[src/rtl/fpga_endpoint_uart_tx.sv]
// -----------------------------------------------------------------------------
// fpga_endpoint_uart_tx
//
// UART 8N1 transmitter that returns bus responses to the host. One response
// (status + read data) is taken through a valid/ready handshake. It is sent
// as a status byte (8'h00 ok, 8'h01 error) followed by NUM_BYTES data bytes,
// least-significant byte first. Each byte is framed as start(0), 8 data bits
// LSB first, stop(1). Every line bit lasts CLKDIV = FREQUENCY / BAUD_RATE
// clock cycles.
//
// Ports:
//   clk        in   system clock, all logic on posedge
//   rst        in   synchronous active-high reset
//   rsp_valid  in   response available
//   rsp_ready  out  block can accept a response (idle)
//   rsp_error  in   bus error flag, sampled on accept
//   rsp_data   in   read data (NUM_BYTES*8 bits), sampled on accept
//   serial_out out  UART line, idle high (registered)
//   busy       out  frame in progress
//   done       out  one-cycle pulse on the final cycle of the last stop bit
// -----------------------------------------------------------------------------
module fpga_endpoint_uart_tx #(
    parameter int FREQUENCY = 50_000_000,
    parameter int BAUD_RATE = 9600,
    parameter int NUM_BYTES = 4
) (
    input  logic                   clk,
    input  logic                   rst,
    input  logic                   rsp_valid,
    output logic                   rsp_ready,
    input  logic                   rsp_error,
    input  logic [NUM_BYTES*8-1:0] rsp_data,
    output logic                   serial_out,
    output logic                   busy,
    output logic                   done
);

    localparam int CLKDIV  = FREQUENCY / BAUD_RATE;
    localparam int CNT_W   = (CLKDIV > 1) ? $clog2(CLKDIV) : 1;
    localparam int BYTE_W  = $clog2(NUM_BYTES + 1);
    localparam int FRAME_W = (NUM_BYTES + 1) * 8;

    // A bit period of a single cycle cannot be built with this counter scheme.
    generate
        if (CLKDIV < 2) begin : g_bad_clkdiv
            $error("fpga_endpoint_uart_tx: FREQUENCY / BAUD_RATE must be at least 2");
        end
    endgenerate

    typedef enum logic [1:0] {
        IDLE  = 2'd0,
        START = 2'd1,
        DATA  = 2'd2,
        STOP  = 2'd3
    } state_t;

    state_t               state_q, state_d;
    logic [CNT_W-1:0]     cnt_q, cnt_d;
    logic [2:0]           bit_idx_q, bit_idx_d;
    logic [BYTE_W-1:0]    byte_idx_q, byte_idx_d;
    logic [FRAME_W-1:0]   frame_q, frame_d;
    logic                 serial_out_q, serial_out_d;
    logic                 tick;
    logic [7:0]           next_byte;

    // Last cycle of the current line bit.
    assign tick = (cnt_q == CNT_W'(CLKDIV - 1));

    // Next-state logic. The whole response is latched into frame_q on accept
    // with the status byte in the low byte; after each stop bit the register
    // shifts down one byte, so the byte on the line is always frame_q[7:0].
    // The line itself is registered from the next state so serial_out is
    // glitch-free and the start bit appears the cycle after the accept edge.
    always_comb begin
        state_d      = state_q;
        cnt_d        = cnt_q;
        bit_idx_d    = bit_idx_q;
        byte_idx_d   = byte_idx_q;
        frame_d      = frame_q;
        done         = 1'b0;
        serial_out_d = 1'b1;
        next_byte    = 8'h00;

        if (state_q != IDLE) begin
            cnt_d = tick ? '0 : cnt_q + CNT_W'(1);
        end

        case (state_q)
            IDLE: begin
                if (rsp_valid) begin
                    frame_d    = {rsp_data, 7'b0, rsp_error};
                    cnt_d      = '0;
                    bit_idx_d  = 3'd0;
                    byte_idx_d = '0;
                    state_d    = START;
                end
            end
            START: begin
                if (tick) begin
                    bit_idx_d = 3'd0;
                    state_d   = DATA;
                end
            end
            DATA: begin
                if (tick) begin
                    if (bit_idx_q == 3'd7) begin
                        state_d = STOP;
                    end else begin
                        bit_idx_d = bit_idx_q + 3'd1;
                    end
                end
            end
            STOP: begin
                if (tick) begin
                    if (byte_idx_q == BYTE_W'(NUM_BYTES)) begin
                        state_d = IDLE;
                        done    = 1'b1;
                    end else begin
                        byte_idx_d = byte_idx_q + BYTE_W'(1);
                        frame_d    = frame_q >> 8;
                        state_d    = START;
                    end
                end
            end
            default: begin
                state_d = IDLE;
            end
        endcase

        next_byte = frame_d[7:0];
        case (state_d)
            IDLE:    serial_out_d = 1'b1;
            START:   serial_out_d = 1'b0;
            DATA:    serial_out_d = next_byte[bit_idx_d];
            STOP:    serial_out_d = 1'b1;
            default: serial_out_d = 1'b1;
        endcase
    end

    // State registers; reset aborts any frame and drives the line high at once.
    always_ff @(posedge clk) begin
        if (rst) begin
            state_q      <= IDLE;
            cnt_q        <= '0;
            bit_idx_q    <= 3'd0;
            byte_idx_q   <= '0;
            frame_q      <= '0;
            serial_out_q <= 1'b1;
        end else begin
            state_q      <= state_d;
            cnt_q        <= cnt_d;
            bit_idx_q    <= bit_idx_d;
            byte_idx_q   <= byte_idx_d;
            frame_q      <= frame_d;
            serial_out_q <= serial_out_d;
        end
    end

    assign rsp_ready  = (state_q == IDLE);
    assign busy       = (state_q != IDLE);
    assign serial_out = serial_out_q;

endmodule

[config.mk]
export PLATFORM = ihp-sg13g2
export DESIGN_NAME = fpga_endpoint_uart_tx
export DESIGN_NICKNAME = d
export VERILOG_FILES = /design/src/rtl/fpga_endpoint_uart_tx.sv
export SDC_FILE = /design/constraint.sdc
export NUM_CORES = 1
export LEC_CHECK = 0
export BUFFER_PORTS_ARGS = -buffer_cell sg13g2_buf_2
export CORE_MARGIN = 24
export CORE_UTILIZATION = 50
export DETAILED_ROUTE_END_ITERATION = 10
export PLACE_DENSITY = 0.83
export SLEW_MARGIN = 20
export SYNTH_ARGS = -nofsm -noshare
export SYNTH_HDL_FRONTEND = slang
export SYNTH_SLANG_ARGS = --single-unit
[constraint.sdc]
create_clock -name clk -period 2.1 [get_ports clk]
set_input_delay 0.21 -clock clk [delete_from_list [all_inputs] [get_ports clk]]
set_output_delay 0.21 -clock clk [all_outputs]
set_load 0.02 [all_outputs]
---- After elaboration in Yosys (flattened, before gate mapping) ----
Cells that the tools add are included.
word-level totals
  memory bits (writable) .................. 0
  memories kept ........................... 0
  bits in latches ......................... 0
  logic and storage cells ................. 59
  bits in registers ....................... 62
  output and inout port bits .............. 4
  memory bits (read-only) ................. 0
cells by class
  equality and inequality tests ........... 12
  reduce and logical (&&, ||, !) cells .... 6
  magnitude comparators ................... 1
  bitwise logic cells ..................... 0
  muxes and demuxes ....................... 30
  $add $sub $neg .......................... 3
  multiply operators ...................... 0
  div/mod/pow operators ................... 0
  shift operators ......................... 0
operators with widths
  cell                                                                   number
  40-bit two-way mux                                                     3
  40-bit one-hot mux with 2 select lines                                 1
  13-bit two-way mux                                                     4
  3-bit two-way mux                                                      7
  13-bit by 1-bit adder with 13-bit output, second input constant        1
  13-bit equality test, second input constant                            1
  2-bit two-way mux                                                      5
  3-bit one-hot mux with 3 select lines                                  1
  2-bit equality test, second input constant                             4
  2-bit one-hot mux with 4 select lines                                  1
  3-bit by 1-bit adder with 3-bit output, second input constant          2
  3-bit equality test, second input constant                             2
  2-bit != test, second input constant                                   3
  3-bit one-hot mux with 2 select lines                                  1
  1-bit two-way mux                                                      5
  2-bit by 1-bit equality test with 1-bit output, second input constant  2
  2-bit zero test                                                        2
  3-bit by 4-bit < comparator with 1-bit output, second input constant   1
  4-bit AND reduction                                                    1
  2-bit nonzero test                                                     2
  1-bit binary-select mux with 3-bit select                              1
  1-bit one-hot mux with 3 select lines                                  1
  2-bit OR reduction                                                     1

---- Logic depth before layout (Yosys ltp) ----
Gate-level depths: netlist (run 1).
  word-level depth ........................ 7
  gate-level depth with buffers ........... 10
  gate-level depth less buffers ........... 8

---- Least setup slack after synthesis (run 1) ----
Ideal clock, no wire load.
  path kind ............................... reg-to-reg
  from .................................... register cnt_q[0]
  to ...................................... register serial_out_q, in the netlist serial_out
  slack ................................... 0.455 ns
  buffers on the path ..................... 0
  arrival time ............................ 1.515 ns
  period minus slack after synthesis ...... 1.645 ns
  library setup time ...................... 0.130 ns
  cell stages (with the launch flop) ...... 9
  cells stage by stage .................... dfrbpq_1 -> nand3_1 -> or4_1 -> nor4_2 -> a21oi_1 -> nor3_2 -> mux2_1 -> a221oi_1 -> a22oi_1
on the way
  cells in the longest elaborated chain, start to end .. 6
RTL lines
  what                                                                                  line  RTL
  from (decl)                                                                           58    logic [CNT_W-1:0] cnt_q, cnt_d;
  from (signal assigned)                                                                151   cnt_q <= cnt_d;
  13-bit equality test (*)                                                              67    assign tick = (cnt_q == CNT_W'(CLKDIV - 1));
  3-bit two-way mux, or another cell as far along                                       105   if (tick) begin
  3-bit one-hot mux with 3 select lines, or another cell as far along                   88    case (state_q)
  1-bit binary-select mux with 3-bit select, or another cell as far along               134   DATA: serial_out_d = next_byte[bit_idx_d];
  1-bit two-way mux (implied by the code) / 2-bit OR reduction (equally long branches)  --
  1-bit one-hot mux with 3 select lines (*)                                             131   case (state_d)
  to (signal assigned)                                                                  155   serial_out_q <= serial_out_d;
  to (decl)                                                                             62    logic serial_out_q, serial_out_d;
Every way passes the cells marked *; elsewhere a longest branch is shown, timed or not. The select of a mux whose other input is x is not followed.
A chain may end at the register's enable or synchronous reset.

---- Worst setup path in the final report (run 1) ----
Ends and elaborated chain as after synthesis.

==> results of run 1 <==
-- cells by family after synthesis --
logic type	synth area share [%]
buffers and inverters	4.35
XOR/XNOR	2.60
multiplexers	1.69
AO/OA/AOI/OAI	14.8
other	0.130
AND/OR/NAND/NOR	22.1
flip-flops	54.3
-- Yosys cell counts (all sizes together) --
| cell type | count |
|---|---|
| a21o | 2 |
| a21oi | 44 |
| a221oi | 1 |
| a22oi | 28 |
| and2 | 3 |
| and3 | 3 |
| and4 | 3 |
| buf | 21 |
| dfrbpq | 62 |
| inv | 14 |
| mux2 | 5 |
| nand2 | 48 |
| nand2b | 4 |
| nand3 | 25 |
| nand4 | 6 |
| nor2 | 28 |
| nor2b | 12 |
| nor3 | 6 |
| nor4 | 2 |
| o21ai | 9 |
| or2 | 2 |
| or3 | 1 |
| or4 | 1 |
| tiehi | 1 |
| xnor2 | 4 |
| xor2 | 6 |
-- layout make-up --
class,count,area (sq um)
Tie cell,62,450
Fill cell,551,3950
Multi-Input combinational cell,243,2300
Clock buffer,17,392
Sequential cell,62,3040
Timing Repair Buffer,67,559
Clock inverter,2,10.9
Inverter,14,76.2
-- flip-flops by register name, indices dropped and copies added, names as in the netlist --
| name | count |
|---|---|
| cnt_q | 13 |
| bit_idx_q | 3 |
| state_q | 2 |
| byte_idx_q | 3 |
| frame_q | 40 |
| serial_out | 1 |
-- stage by stage --
step	setup WS [ns]	hold WS [ns]	util, %	cell area (sq um)	power [mW]
detailed placement	0.250	0.293	59.6	6420	1.81
global route	0.000742	0.0371	63.4	6830	2.79
floorplan	0.455	0.278	-	6030	1.76
finish	0.209	0.0498	63.4	6830	2.69
CTS	0.236	0.0389	63.4	6830	2.71
global placement	0.351	0.288	59.6	6420	1.81
-- power by group through the flow --
stage                     combinational, mW  clock [mW]  sequential [mW]
after global routing                  0.158       0.966             1.66
after detailed placement              0.135           0             1.68
after floorplan                      0.0828           0             1.67
final                                 0.139       0.891             1.66
after CTS                             0.137       0.907             1.66
after global placement                0.132           0             1.68
-- worst max-delay path by stage --
stage	start	to	slack (ns)	cells past startpoint
2_1_floorplan	cnt_q[0]	serial_out	0.45	8
3_3_place_gp	cnt_q[0]	serial_out	0.35	8
3_5_place_dp	cnt_q[0]	serial_out	0.25	8
4_1_cts	cnt_q[0]	serial_out	0.24	9
5_1_grt	cnt_q[0]	serial_out	0.0007	9
6_report	cnt_q[0]	serial_out	0.21	8
-- routing by layer --
metal / vias up / track usage (%)
Metal1: 1435 / -
Metal4: 0 / 0
Metal2: 1197 / 16.6
Metal3: 64 / 9.52
Metal5: - / 0
-- critical path, delay by kind of cell (launching register included) --
family           cells  cell delay (ns)
multiplexers         1             0.21
AO/OA/AOI/OAI        3             0.39
flip-flops           1             0.21
AND/OR/NAND/NOR      4             0.95
==> results by stage, run 1 <==
Outcome:
- The run finished, with violations left.
- The checks that failed: max-fanout violations.

Floorplan:
- The floorplan die area is roughly 24000 sq um.
- From bottom edge to top edge, the die measures ~150 um.
- After floorplanning, the core was divided into 27 placement rows.
- The area of the core region is about 11000 sq um.
- Once the floorplan was initialized, standard cells occupied ~52% of the core.
- 40 I/O pins were placed.
- From left edge to right edge, the die measures 154 um.
- The flow inserted 0 tap cells.

Clock tree:
- TritonCTS created 17 clock buffers.
- The maximum buffer depth of the clock tree is 2.
- The number of buffers inserted to repair setup after CTS is 0.
- The clock reaches the later pin of the worst-skew pair after ~0.33 ns.
- Once the clock tree was built, the resizer swapped 0 gates to a different size.
- The TritonCTS clock tree is done.
- After clock tree synthesis, the clock-pin slew on the worst setup and hold paths is 0.03 ns.
- The cell chosen for the clock root is sg13g2_buf_4.
- The CTS sink count is between 60 and 70.
- After clock tree synthesis, the flow added hold-fix buffers numbering 0.
- CTS built an H-tree with a depth of 4.

Power and ir drop:
- The switching component of the power is about 0.42 mW.
- The part of the total power dissipated in sequential elements is slightly above 60%.
- The switching power as a share of total power is around 16%.
- Across the VDD grid, the largest voltage drop is ~5700 uV.
- The clock share of power is 33.1%.
- The logic gate share of total power is roughly 5.2%.
- In this run the static leakage power is approximately 280 nW.
- The total power density per cell area is between 300 and 400 nW/um^2.
- The internal power of the cells totals ~2.3 mW.

Critical path:
- For the worst setup path, the data arrival time is about 2.1 ns.
- The endpoint identified for the worst register-to-register timing path is serial_out.
- The element type at the critical path start is a flop.
- The path type of the worst setup path is reg -> reg.
- The worst flop-to-flop path startpoint is cnt_q[0].
- The number of cells on the worst reg-to-reg path is 8.
- The largest single stage delay on the critical path is roughly 0.26 ns.
- The setup slack on the worst flop-to-flop path is 0.21 ns.
- Along the worst path, the maximum fanout reaches 6.
- STA puts the critical path data required time at 2.30 ns.
- Traced cell by cell, the critical path runs through nand3_1 > or4_1 > nor4_2 > a21oi_1 > nor3_2 > mux2_1 > a221oi_1 > a22oi_1.
- The slowest stage of the critical path belongs to the cell sg13g2_or4_1.
- The worst setup path is captured at a flop.

Route:
- Once detail routing completed, the nets flagged for antenna violations numbered 0.
- The wire length on Metal2 is 5.60 mm.
- The final layout contains routed wiring with a total length of about 10 mm.
- The number of violations reported at the end of detailed-routing iteration 0 is ~140.
- The residual DRC count is 0.
- The average wire length per cell after detail routing is about 22 um.
- For this block, the via count after detailed routing is around 2700.
- The uppermost metal layer occupied by signal nets is Metal4.
- The routed design uses 4.40 mm of Metal3 wire.
- The amount of wire on Metal4 after detailed routing is 335 um.
- The via count normalized by instance count is 5.77.
- The first-pass iteration count of the detailed router is 4.

Logic synthesis:
- Dividing the synthesized area by the synthesized cell count gives 16.4 sq um.
- Summed over its instances, the top area cell type makes up approximately 54% of the synthesized netlist area.
- After synthesis, the cell types taking the most area are sg13g2_dfrbpq_1, sg13g2_a21oi_1, sg13g2_nand2_1.
- The post-synthesis instance total is approximately 340.
- Counting flops and latches in the post-synthesis netlist gives 62.
- The largest total area in the synthesized netlist belongs to sg13g2_dfrbpq_1.
- Sequential cells were found to cover between 50% and 60% of the synthesized design area.
- The mapped netlist covers 5590 sq um.
- The number of different library cells in the post-synthesis netlist is 30.
- The number of warning messages in the yosys log is 1.

Finish:
- Relative to the synthesized area, the layout overhead comes to 22.1%.
- The repair_antennas step left the layout with diodes totalling 0.
- The count of nets after finishing is ~500.
- For this run, the number of standard cells in the final layout without fillers is 467.
- In the final layout, the share of cells above drive strength 1 is 13.1%.
- In the layout the commonest cells are sg13g2_dfrbpq_1, sg13g2_tiehi, sg13g2_nand2_1, sg13g2_a21oi_1, sg13g2_buf_2.

Global routing:
- The initial antenna violation count is 0.
- For this run the aggregate overflow at the end of global routing stands at 0.
- The first global-routing pass estimated roughly 17 mm of wire.
- The number of global-route vias before repair is ~2800.
- Entering global routing, the biggest net connects 17 pins.
- For this run, the total global-route usage over all layers was measured as around 6.3%.

Worst hold path:
- The startpoint identified for the worst hold timing path is rsp_data[31].
- The path type of the worst min-delay path is in -> reg.
- Along the worst hold path, the cell count comes to 3.
- The worst hold path terminates at frame_q[39].

Timing:
- Adding up every negative setup slack in the final design gives 0 ns.
- The number of pins exceeding their max-slew limit in the final report was 0.
- Setup violations remaining at the end of the flow were counted as 0.
- Between clock sinks in the finished design, the worst skew comes to 0.00348 ns.
- Dividing the final minimum period by the clock period gives about nine tenths.
- Setup repair after global routing left no endpoint under its margin.
- The measured slew at the worst slew-check pin is 0.313 ns.
- The max-fanout violation count is 1.
- Headroom to the max-slew limit came out at 87.5%.
- The number of failing hold endpoints at the final stage was 0.
- The worst path in the final design needs a cycle of 1.89 ns, including I/O delays and setup.
- Static timing analysis puts the maximum clock frequency at approximately 530 MHz.

Placement:
- The count of buffers added on input and output ports is 39.
- The congestion estimate from routability-driven global placement came to approximately 0.52.
- Summed over all nets, the half-perimeter wirelength after detailed placement is 7.97 mm.
- The number of cells after detailed placement is approximately 450.

Flow run:
- The number of max-capacitance violations reported is 0.
Note: power is estimated with default switching activity, not from simulation.
==> run 2: changes to the inputs <==
--- a/config.mk
+++ b/config.mk
@@ -5,12 +5,12 @@
 export SDC_FILE = /design/constraint.sdc
 export NUM_CORES = 1
 export LEC_CHECK = 0
-export BUFFER_PORTS_ARGS = -buffer_cell sg13g2_buf_2
+export BUFFER_PORTS_ARGS = -buffer_cell sg13g2_buf_4
 export CORE_MARGIN = 24
 export CORE_UTILIZATION = 50
 export DETAILED_ROUTE_END_ITERATION = 10
 export PLACE_DENSITY = 0.83
-export SLEW_MARGIN = 20
+export SLEW_MARGIN = 10
 export SYNTH_ARGS = -nofsm -noshare
 export SYNTH_HDL_FRONTEND = slang
 export SYNTH_SLANG_ARGS = --single-unit
==> run 2 against run 1 <==
  * The run still ends with max-fanout violations unresolved
  * Highest routed layer unchanged
  * Worst hold slack worse by 0.031 ns
  * Design area grew 3.3%
  * Via count shrank 1.6%
  * Register-to-register slack better by 0.04 ns
  * Sequential share of layout area decreased by 1.4 points
  * Critical path type unchanged
  * Clock power is 0.7% higher
  * Setup slack better by 0.042 ns
  * Non-clock buffer count is 2 higher
  * Combinational power rose by 9%
  * Largest power group unchanged
==> results by stage, run 2 (synthesis gave the netlist of run 1 again) <==
Floorplan:
- The area of the core region was 10800 sq um (unchanged).
- The cell row count came to 27 (unchanged).
- The count of pins on the block boundary came to 40 (unchanged).
- The initial standard-cell utilization of the core was 51.9% (unchanged).
- The number of tap instances was 0 (unchanged).
- The die outline height was 154 um (unchanged).
- The width of the chip came to 154 um (unchanged).
- The floorplan die area is 23600 sq um (unchanged).

Timing:
- The time the worst path needs with I/O delays and setup is 1.85 ns (-0.0422 ns).
- Setup repair after global routing left no endpoint under its margin.
- The smallest setup slack after layout is 0.252 ns (+0.0422 ns).
- The share of the clock period used by the worst path after layout is 88.0% (-2.0 points).
- The final total negative setup slack is 0 ns (unchanged).
- The max-fanout violation count came to 1 (unchanged).
- The number of pins exceeding their max-slew limit in the final report was 0 (unchanged).
- The worst slew slack as a fraction of its limit came to 88.4% (+0.87 points).
- The highest achievable clock rate is 541 MHz (+2.3%).
- The number of setup violations in the final report was 0 (unchanged).
- The clock skew is 0.00269 ns (-0.000783 ns).
- The number of failing hold endpoints at the final stage is 0 (unchanged).
- The measured slew at the worst slew-check pin is 0.291 ns (-0.0218 ns).

Global routing:
- The global-route wire length before repair was 16.4 mm (-3.1%).
- The overall global routing resource usage came to 6.12% (-0.21 points).
- The final global-route overflow total was 0 (unchanged).
- The pin count of the biggest net entering global routing was 17 (unchanged).
- The initial antenna violation count came to 0 (unchanged).
- The number of global-route vias before repair was 2707 (-1.9%).

Placement:
- The placer's final routability congestion estimate is 0.511 (-1.4%).
- The post-placement cell area is 6650 sq um (+3.5%).
- The setup slack at placement was 0.274 ns (+0.0242 ns).
- The count of port buffers added during placement came to 39 (unchanged).
- The placed wire-length estimate after detailed placement is 8.11 mm (+1.7%).
- The number of cells after detailed placement is 450 (+0.45%).

Clock tree:
- The source-to-sink clock delay at the later pin of the worst-skew pair is 0.33 ns (about the same).
- The clock input transition at the sequential cells of the worst setup and hold paths is 0.03 ns (about the same).
- The number of buffers inserted to repair setup after CTS was 0 (unchanged).
- The CTS buffer count is 17 (unchanged).
- The CTS sink count is 62 (unchanged).
- The number of buffers inserted for hold repair after clock tree synthesis is 0 (unchanged).
- The maximum buffer depth of the clock tree was 2 (unchanged).
- The cell chosen for the clock root is sg13g2_buf_4.
- The TritonCTS clock tree is done.
- The count of instances resized after the clock tree is built was 0 (unchanged).
- The maximum level of the CTS H-tree was 4 (unchanged).

Outcome:
- The flow ran to the end, but the final reports show violations.
- The final reports fail on max-fanout violations.

Worst hold path:
- The startpoint identified for the worst hold timing path is rst.
- The path type of the worst min-delay path is in -> reg.

Route:
- The wire length after detailed routing is 10.3 mm (about the same).
- The via total after detailed routing is 2652 (-1.6%).
- The number of violations reported at the end of detailed-routing iteration 0 was 147 (+7.3%).
- The average wire length per cell after detail routing is 22.0 um (-0.33%).
- The residual DRC count is 0 (unchanged).
- The number of routed nets with antenna violations came to 0 (unchanged).
- The via count normalized by instance count is 5.65 (-2.1%).
- The first-pass iteration count of the detailed router is 4 (unchanged).

Finish:
- The post-route standard cell area excluding fillers came to 7050 sq um (+3.3%).
- In the final layout, the registers with the most flip-flops are frame_q: 40 flops, cnt_q: 13 flops.
- The combined flip-flop and latch cell area was 3040 sq um (unchanged).
- Counting flops per register, the top entry is frame_q.
- The fill cell instance count of the final layout was 528 (-4.2%).
- The count of nets after finishing came to 505 (+0.40%).
- The final cell count without fillers is 469 (+0.43%).
- The area added between synthesis and finish is 26.2%.
- The share of final-layout standard cells stronger than drive strength 1 is 12.8% (-0.27 points).
- The multi-input gate area in the final layout came to 2300 sq um (unchanged).
- In the layout the commonest cells are sg13g2_dfrbpq_1, sg13g2_tiehi, sg13g2_nand2_1, sg13g2_a21oi_1, sg13g2_buf_4.
- The antenna diode instance count came to 0 (unchanged).
- The number of flip-flops under the largest register name is 40 (unchanged).

Critical path:
- The kind of end point of the critical path is a flop.
- The maximum fanout along the worst path was 6 (unchanged).
- The worst flop-to-flop path startpoint is cnt_q[0].
- The count of buffering cells on the critical path with inverters included is 0 (unchanged).
- The element type at the critical path start is a flop.
- The source of the critical timing path is cnt_q[0].
- Traced cell by cell, the critical path runs through nand3_1 > or4_1 > nor4_2 > a21oi_1 > nor3_2 > mux2_1 > a221oi_1 > a22oi_1.
- The critical path in this run is classified as reg -> reg.
- The critical path required time was 2.31 ns (about the same).
- The cell with the largest stage delay on the worst path is sg13g2_or4_1.
- The delay of the slowest cell on the worst path is 0.26 ns (about the same).
- The worst path arrival time is 2.05 ns (-0.04 ns).
- In this design, the largest share of critical-path delay is due to simple AND/OR/NAND/NOR gates.

Power and ir drop:
- The leakage power total was 272 nW (-2.3%).
- The overall power of the completed layout is 2.71 mW (+0.72%).
- The worst-case vdd ir drop was 3170 uV (-44%).
- The total power density per cell area is 385 nW/um^2 (-2.5%).

Flow run:
- The number of max-capacitance violations reported came to 0 (unchanged).
-- run 2: cell count changes in the layout (fill, tap and decap cells not counted), sizes merged --
cell / delta
buf: +2
-- run 2: final timing paths --
check | cells past startpoint | end | slack [ns]
max | 8 | serial_out | 0.25
min | 2 | frame_q[37] | 0.02
max reg2reg | 8 | serial_out | 0.25
min reg2reg | 2 | frame_q[28] | 0.30
-- run 2: metrics by stage --
| step | hold WS [ns] | utilization [%] |
|---|---|---|
| floorplan | 0.278 | - |
| global placement | 0.286 | 61.7 |
| detailed placement | 0.292 | 61.7 |
| CTS | 0.0114 | 65.4 |
| global route | 0.00106 | 65.4 |
| finish | 0.0191 | 65.4 |
-- run 2: final cells by class --
type	instances	area share (%)
clock buffer	17	5.56
clock inverter	2	0.154
inverter	14	1.08
multi-input combinational	243	32.6
sequential	62	43.1
tie	62	6.38
timing repair buffer	69	11.1
-- run 2: per-layer routing --
metal	vias up	share of wire (%)	wire length, um	global-route usage (%)
Metal1	1437	-	-	-
Metal3	53	43	4450	9.55
Metal4	0	2.3	237	0
Metal5	-	0	0	0
Metal2	1162	55	5650	15.6
-- run 2: power breakdown --
part | internal (mW) | switching [mW]
Clock | 0.576 | 0.321
Combinational | 0.0667 | 0.0847
Sequential | 1.65 | 0.0157
Total | 2.29 | 0.422
==> run 3: changes to the inputs <==
--- a/config.mk
+++ b/config.mk
@@ -7,9 +7,9 @@
 export LEC_CHECK = 0
 export BUFFER_PORTS_ARGS = -buffer_cell sg13g2_buf_4
 export CORE_MARGIN = 24
-export CORE_UTILIZATION = 50
+export CORE_UTILIZATION = 58
 export DETAILED_ROUTE_END_ITERATION = 10
-export PLACE_DENSITY = 0.83
+export PLACE_DENSITY = 0.87
 export SLEW_MARGIN = 10
 export SYNTH_ARGS = -nofsm -noshare
 export SYNTH_HDL_FRONTEND = slang
==> run 3 against run 2 <==
  * The run still ends with max-fanout violations unresolved
  * Sequential power barely moved
  * Fmax increased by 2.1%
  * Critical path type unchanged
  * Die area is 9.6% lower
  * Setup slack better by 0.038 ns
  * Clock skew increased by 0.0059 ns
  * Clock power is essentially flat
  * Register-to-register slack improved by 0.04 ns
  * Sequential share of layout area hardly changed
  * Core utilization increased by 11 points
  * Wire length fell by 2.2%
  * First-iteration DRC count grew 48%
  * Flip-flop and latch count did not move
==> results by stage, run 3 (synthesis gave the netlist of run 1 again) <==
Clock tree:
- The number of buffers inserted to repair setup after CTS is 0 (unchanged).
- The CTS sink count is 62 (unchanged).
- The maximum buffer depth of the clock tree is 2 (unchanged).
- The clock input transition at the sequential cells of the worst setup and hold paths is 0.03 ns (about the same).
- The CTS buffer count is 17 (unchanged).
- The number of buffers inserted for hold repair after clock tree synthesis is 0 (unchanged).
- The count of instances resized after the clock tree is built is 0 (unchanged).
- The TritonCTS clock tree is done.
- The source-to-sink clock delay at the later pin of the worst-skew pair is 0.34 ns (about the same).
- The maximum level of the CTS H-tree came to 4 (unchanged).
- The cell chosen for the clock root is sg13g2_buf_4.

Power and ir drop:
- The total power density per cell area was 384 nW/um^2 (-0.20%).
- The switching power as a share of total power is 15.4% (-0.11 points).
- The worst-case vdd ir drop is 3910 uV (+23%).
- The internal power of the cells is 2.29 mW (about the same).
- The leakage power total came to 183 nW (-33%).
- The logic gate share of total power is 5.7% (about the same).
- The clock share of power is 33.0% (about the same).
- The switching component of the power is 0.419 mW (-0.79%).
- The part of the total power dissipated in sequential elements is 61.4% (about the same).

Finish:
- The area added between synthesis and finish is 26.3%.
- The antenna diode instance count came to 0 (unchanged).
- The share of final-layout standard cells stronger than drive strength 1 is 12.8% (-0.027 points).
- In the layout the commonest cells are sg13g2_dfrbpq_1, sg13g2_tiehi, sg13g2_nand2_1, sg13g2_a21oi_1, sg13g2_buf_4.
- The number of flip-flops under the largest register name was 40 (unchanged).
- frame_q holds more flip-flops than any other register.
- The count of nets after finishing came to 506 (+0.20%).
- The fill cell instance count of the final layout is 379 (-28%).
- In the final layout, the registers with the most flip-flops are frame_q: 40 flops, cnt_q: 13 flops.

Floorplan:
- The width of the chip was 146 um (-4.9%).
- The count of pins on the block boundary was 40 (unchanged).
- The area of the core region is 9250 sq um (-14%).
- The die outline height came to 146 um (-4.9%).
- The floorplan die area is 21400 sq um (-9.6%).
- The number of tap instances is 0 (unchanged).
- The cell row count is 25 (-7.4%).
- The initial standard-cell utilization of the core is 60.4% (+8.5 points).

Route:
- The via count normalized by instance count is 5.73 (+1.3%).
- The wire length after detailed routing is 10.1 mm (-2.2%).
- The residual DRC count is 0 (unchanged).
- The number of violations reported at the end of detailed-routing iteration 0 is 217 (+48%).
- The via total after detailed routing came to 2691 (+1.5%).
- The average wire length per cell after detail routing is 21.5 um (-2.4%).
- The first-pass iteration count of the detailed router is 4 (unchanged).
- The number of routed nets with antenna violations is 0 (unchanged).

Critical path:
- STA classifies the critical path endpoint as a flop.
- STA classifies the critical path startpoint as a flop.
- The path type of the worst setup path is reg -> reg.
- The worst path arrival time came to 2.02 ns (-0.03 ns).
- The maximum fanout along the worst path is 6 (unchanged).
- The critical path required time is 2.31 ns (about the same).

Timing:
- The measured slew at the worst slew-check pin is 0.328 ns (+0.0370 ns).
- The number of setup violations in the final report is 0 (unchanged).
- The max-fanout violation count is 1 (unchanged).
- The highest achievable clock rate is 552 MHz (+2.1%).
- The worst slew slack as a fraction of its limit is 86.9% (-1.5 points).
- Setup repair after global routing left no endpoint under its margin.
- The share of the clock period used by the worst path after layout is 86.2% (-1.8 points).
- The time the worst path needs with I/O delays and setup is 1.81 ns (-0.0383 ns).
- The number of failing hold endpoints at the final stage is 0 (unchanged).
- The smallest setup slack after layout is 0.290 ns (+0.0383 ns).
- The clock skew is 0.00862 ns (+0.00592 ns).
- The final total negative setup slack was 0 ns (unchanged).
- The number of pins exceeding their max-slew limit in the final report is 0 (unchanged).

Global routing:
- The pin count of the biggest net entering global routing is 17 (unchanged).
- The number of global-route vias before repair was 2807 (+3.7%).
- The overall global routing resource usage is 6.92% (+0.80 points).
- The global-route wire length before repair is 16.7 mm (+1.6%).
- The initial antenna violation count is 0 (unchanged).
- The final global-route overflow total was 0 (unchanged).

Placement:
- The setup slack at placement came to 0.305 ns (+0.0315 ns).
- The count of port buffers added during placement was 39 (unchanged).
- The placed wire-length estimate after detailed placement is 7.78 mm (-4.0%).
- The placer's final routability congestion estimate is 0.503 (-1.6%).

Outcome:
- The run finished, with violations left.
- The final reports fail on max-fanout violations.

Worst hold path:
- The worst hold path belongs to the class in -> reg.

Flow run:
- The number of max-capacitance violations reported is 0 (unchanged).
run 3: worst paths after layout:
check	start	end	slack, ns	cells past startpoint
max	cnt_q[0]	serial_out	0.29	8
min	rst	frame_q[36]	0.04	2
max reg2reg	cnt_q[0]	serial_out	0.29	8
min reg2reg	frame_q[13]	frame_q[13]	0.30	2
run 3: worst max-delay path: stages (launching register included):
cell and delay (ns):
sg13g2_dfrbpq_1 0.22, sg13g2_nand3_1 0.15, sg13g2_or4_1 0.24, sg13g2_nor4_2 0.26, sg13g2_a21oi_1 0.14, sg13g2_nor3_2 0.21, sg13g2_mux2_1 0.21, sg13g2_a221oi_1 0.17
sg13g2_a22oi_1 0.08
run 3: power groups by stage:
stage | Sequential, mW | Combinational [mW] | Clock, mW
finish | 1.66 | 0.153 | 0.894
global route | 1.66 | 0.172 | 0.971
CTS | 1.66 | 0.152 | 0.911
detailed placement | 1.68 | 0.150 | 0
global placement | 1.68 | 0.147 | 0
floorplan | 1.67 | 0.0828 | 0
run 3: metal layers:
layer | GRT usage, % | vias to the layer above | wire (um)
Metal5 | 0 | - | 0
Metal2 | 17.3 | 1170 | 5560
Metal4 | 0.170 | 0 | 403
Metal1 | - | 1432 | -
Metal3 | 10.9 | 89 | 4160
run 3: final cells by class:
cell class | instances | area [sq um] | share of cell area [%]
Sequential cell | 62 | 3040 | 43.0
Multi-Input combinational cell | 243 | 2300 | 32.6
Timing Repair Buffer | 70 | 791 | 11.2
Tie cell | 62 | 450 | 6.37
Clock buffer | 17 | 392 | 5.55
Inverter | 14 | 76.2 | 1.08
Clock inverter | 2 | 10.9 | 0.154
run 3: per-stage QoR:
| stage | area, sq um | total power, mW | utilization [%] | hold slack (ns) | instances |
|---|---|---|---|---|---|
| finish | 7060 | 2.71 | 76.3 | 0.0353 | 470 |
| global route | 7060 | 2.81 | 76.3 | 0.0142 | 470 |
| CTS | 7060 | 2.73 | 76.3 | 0.0299 | 470 |
| detailed placement | 6660 | 1.83 | 71.9 | 0.292 | 451 |
| global placement | 6660 | 1.82 | 71.9 | 0.287 | 451 |
| floorplan | 6030 | 1.76 | - | 0.278 | 402 |
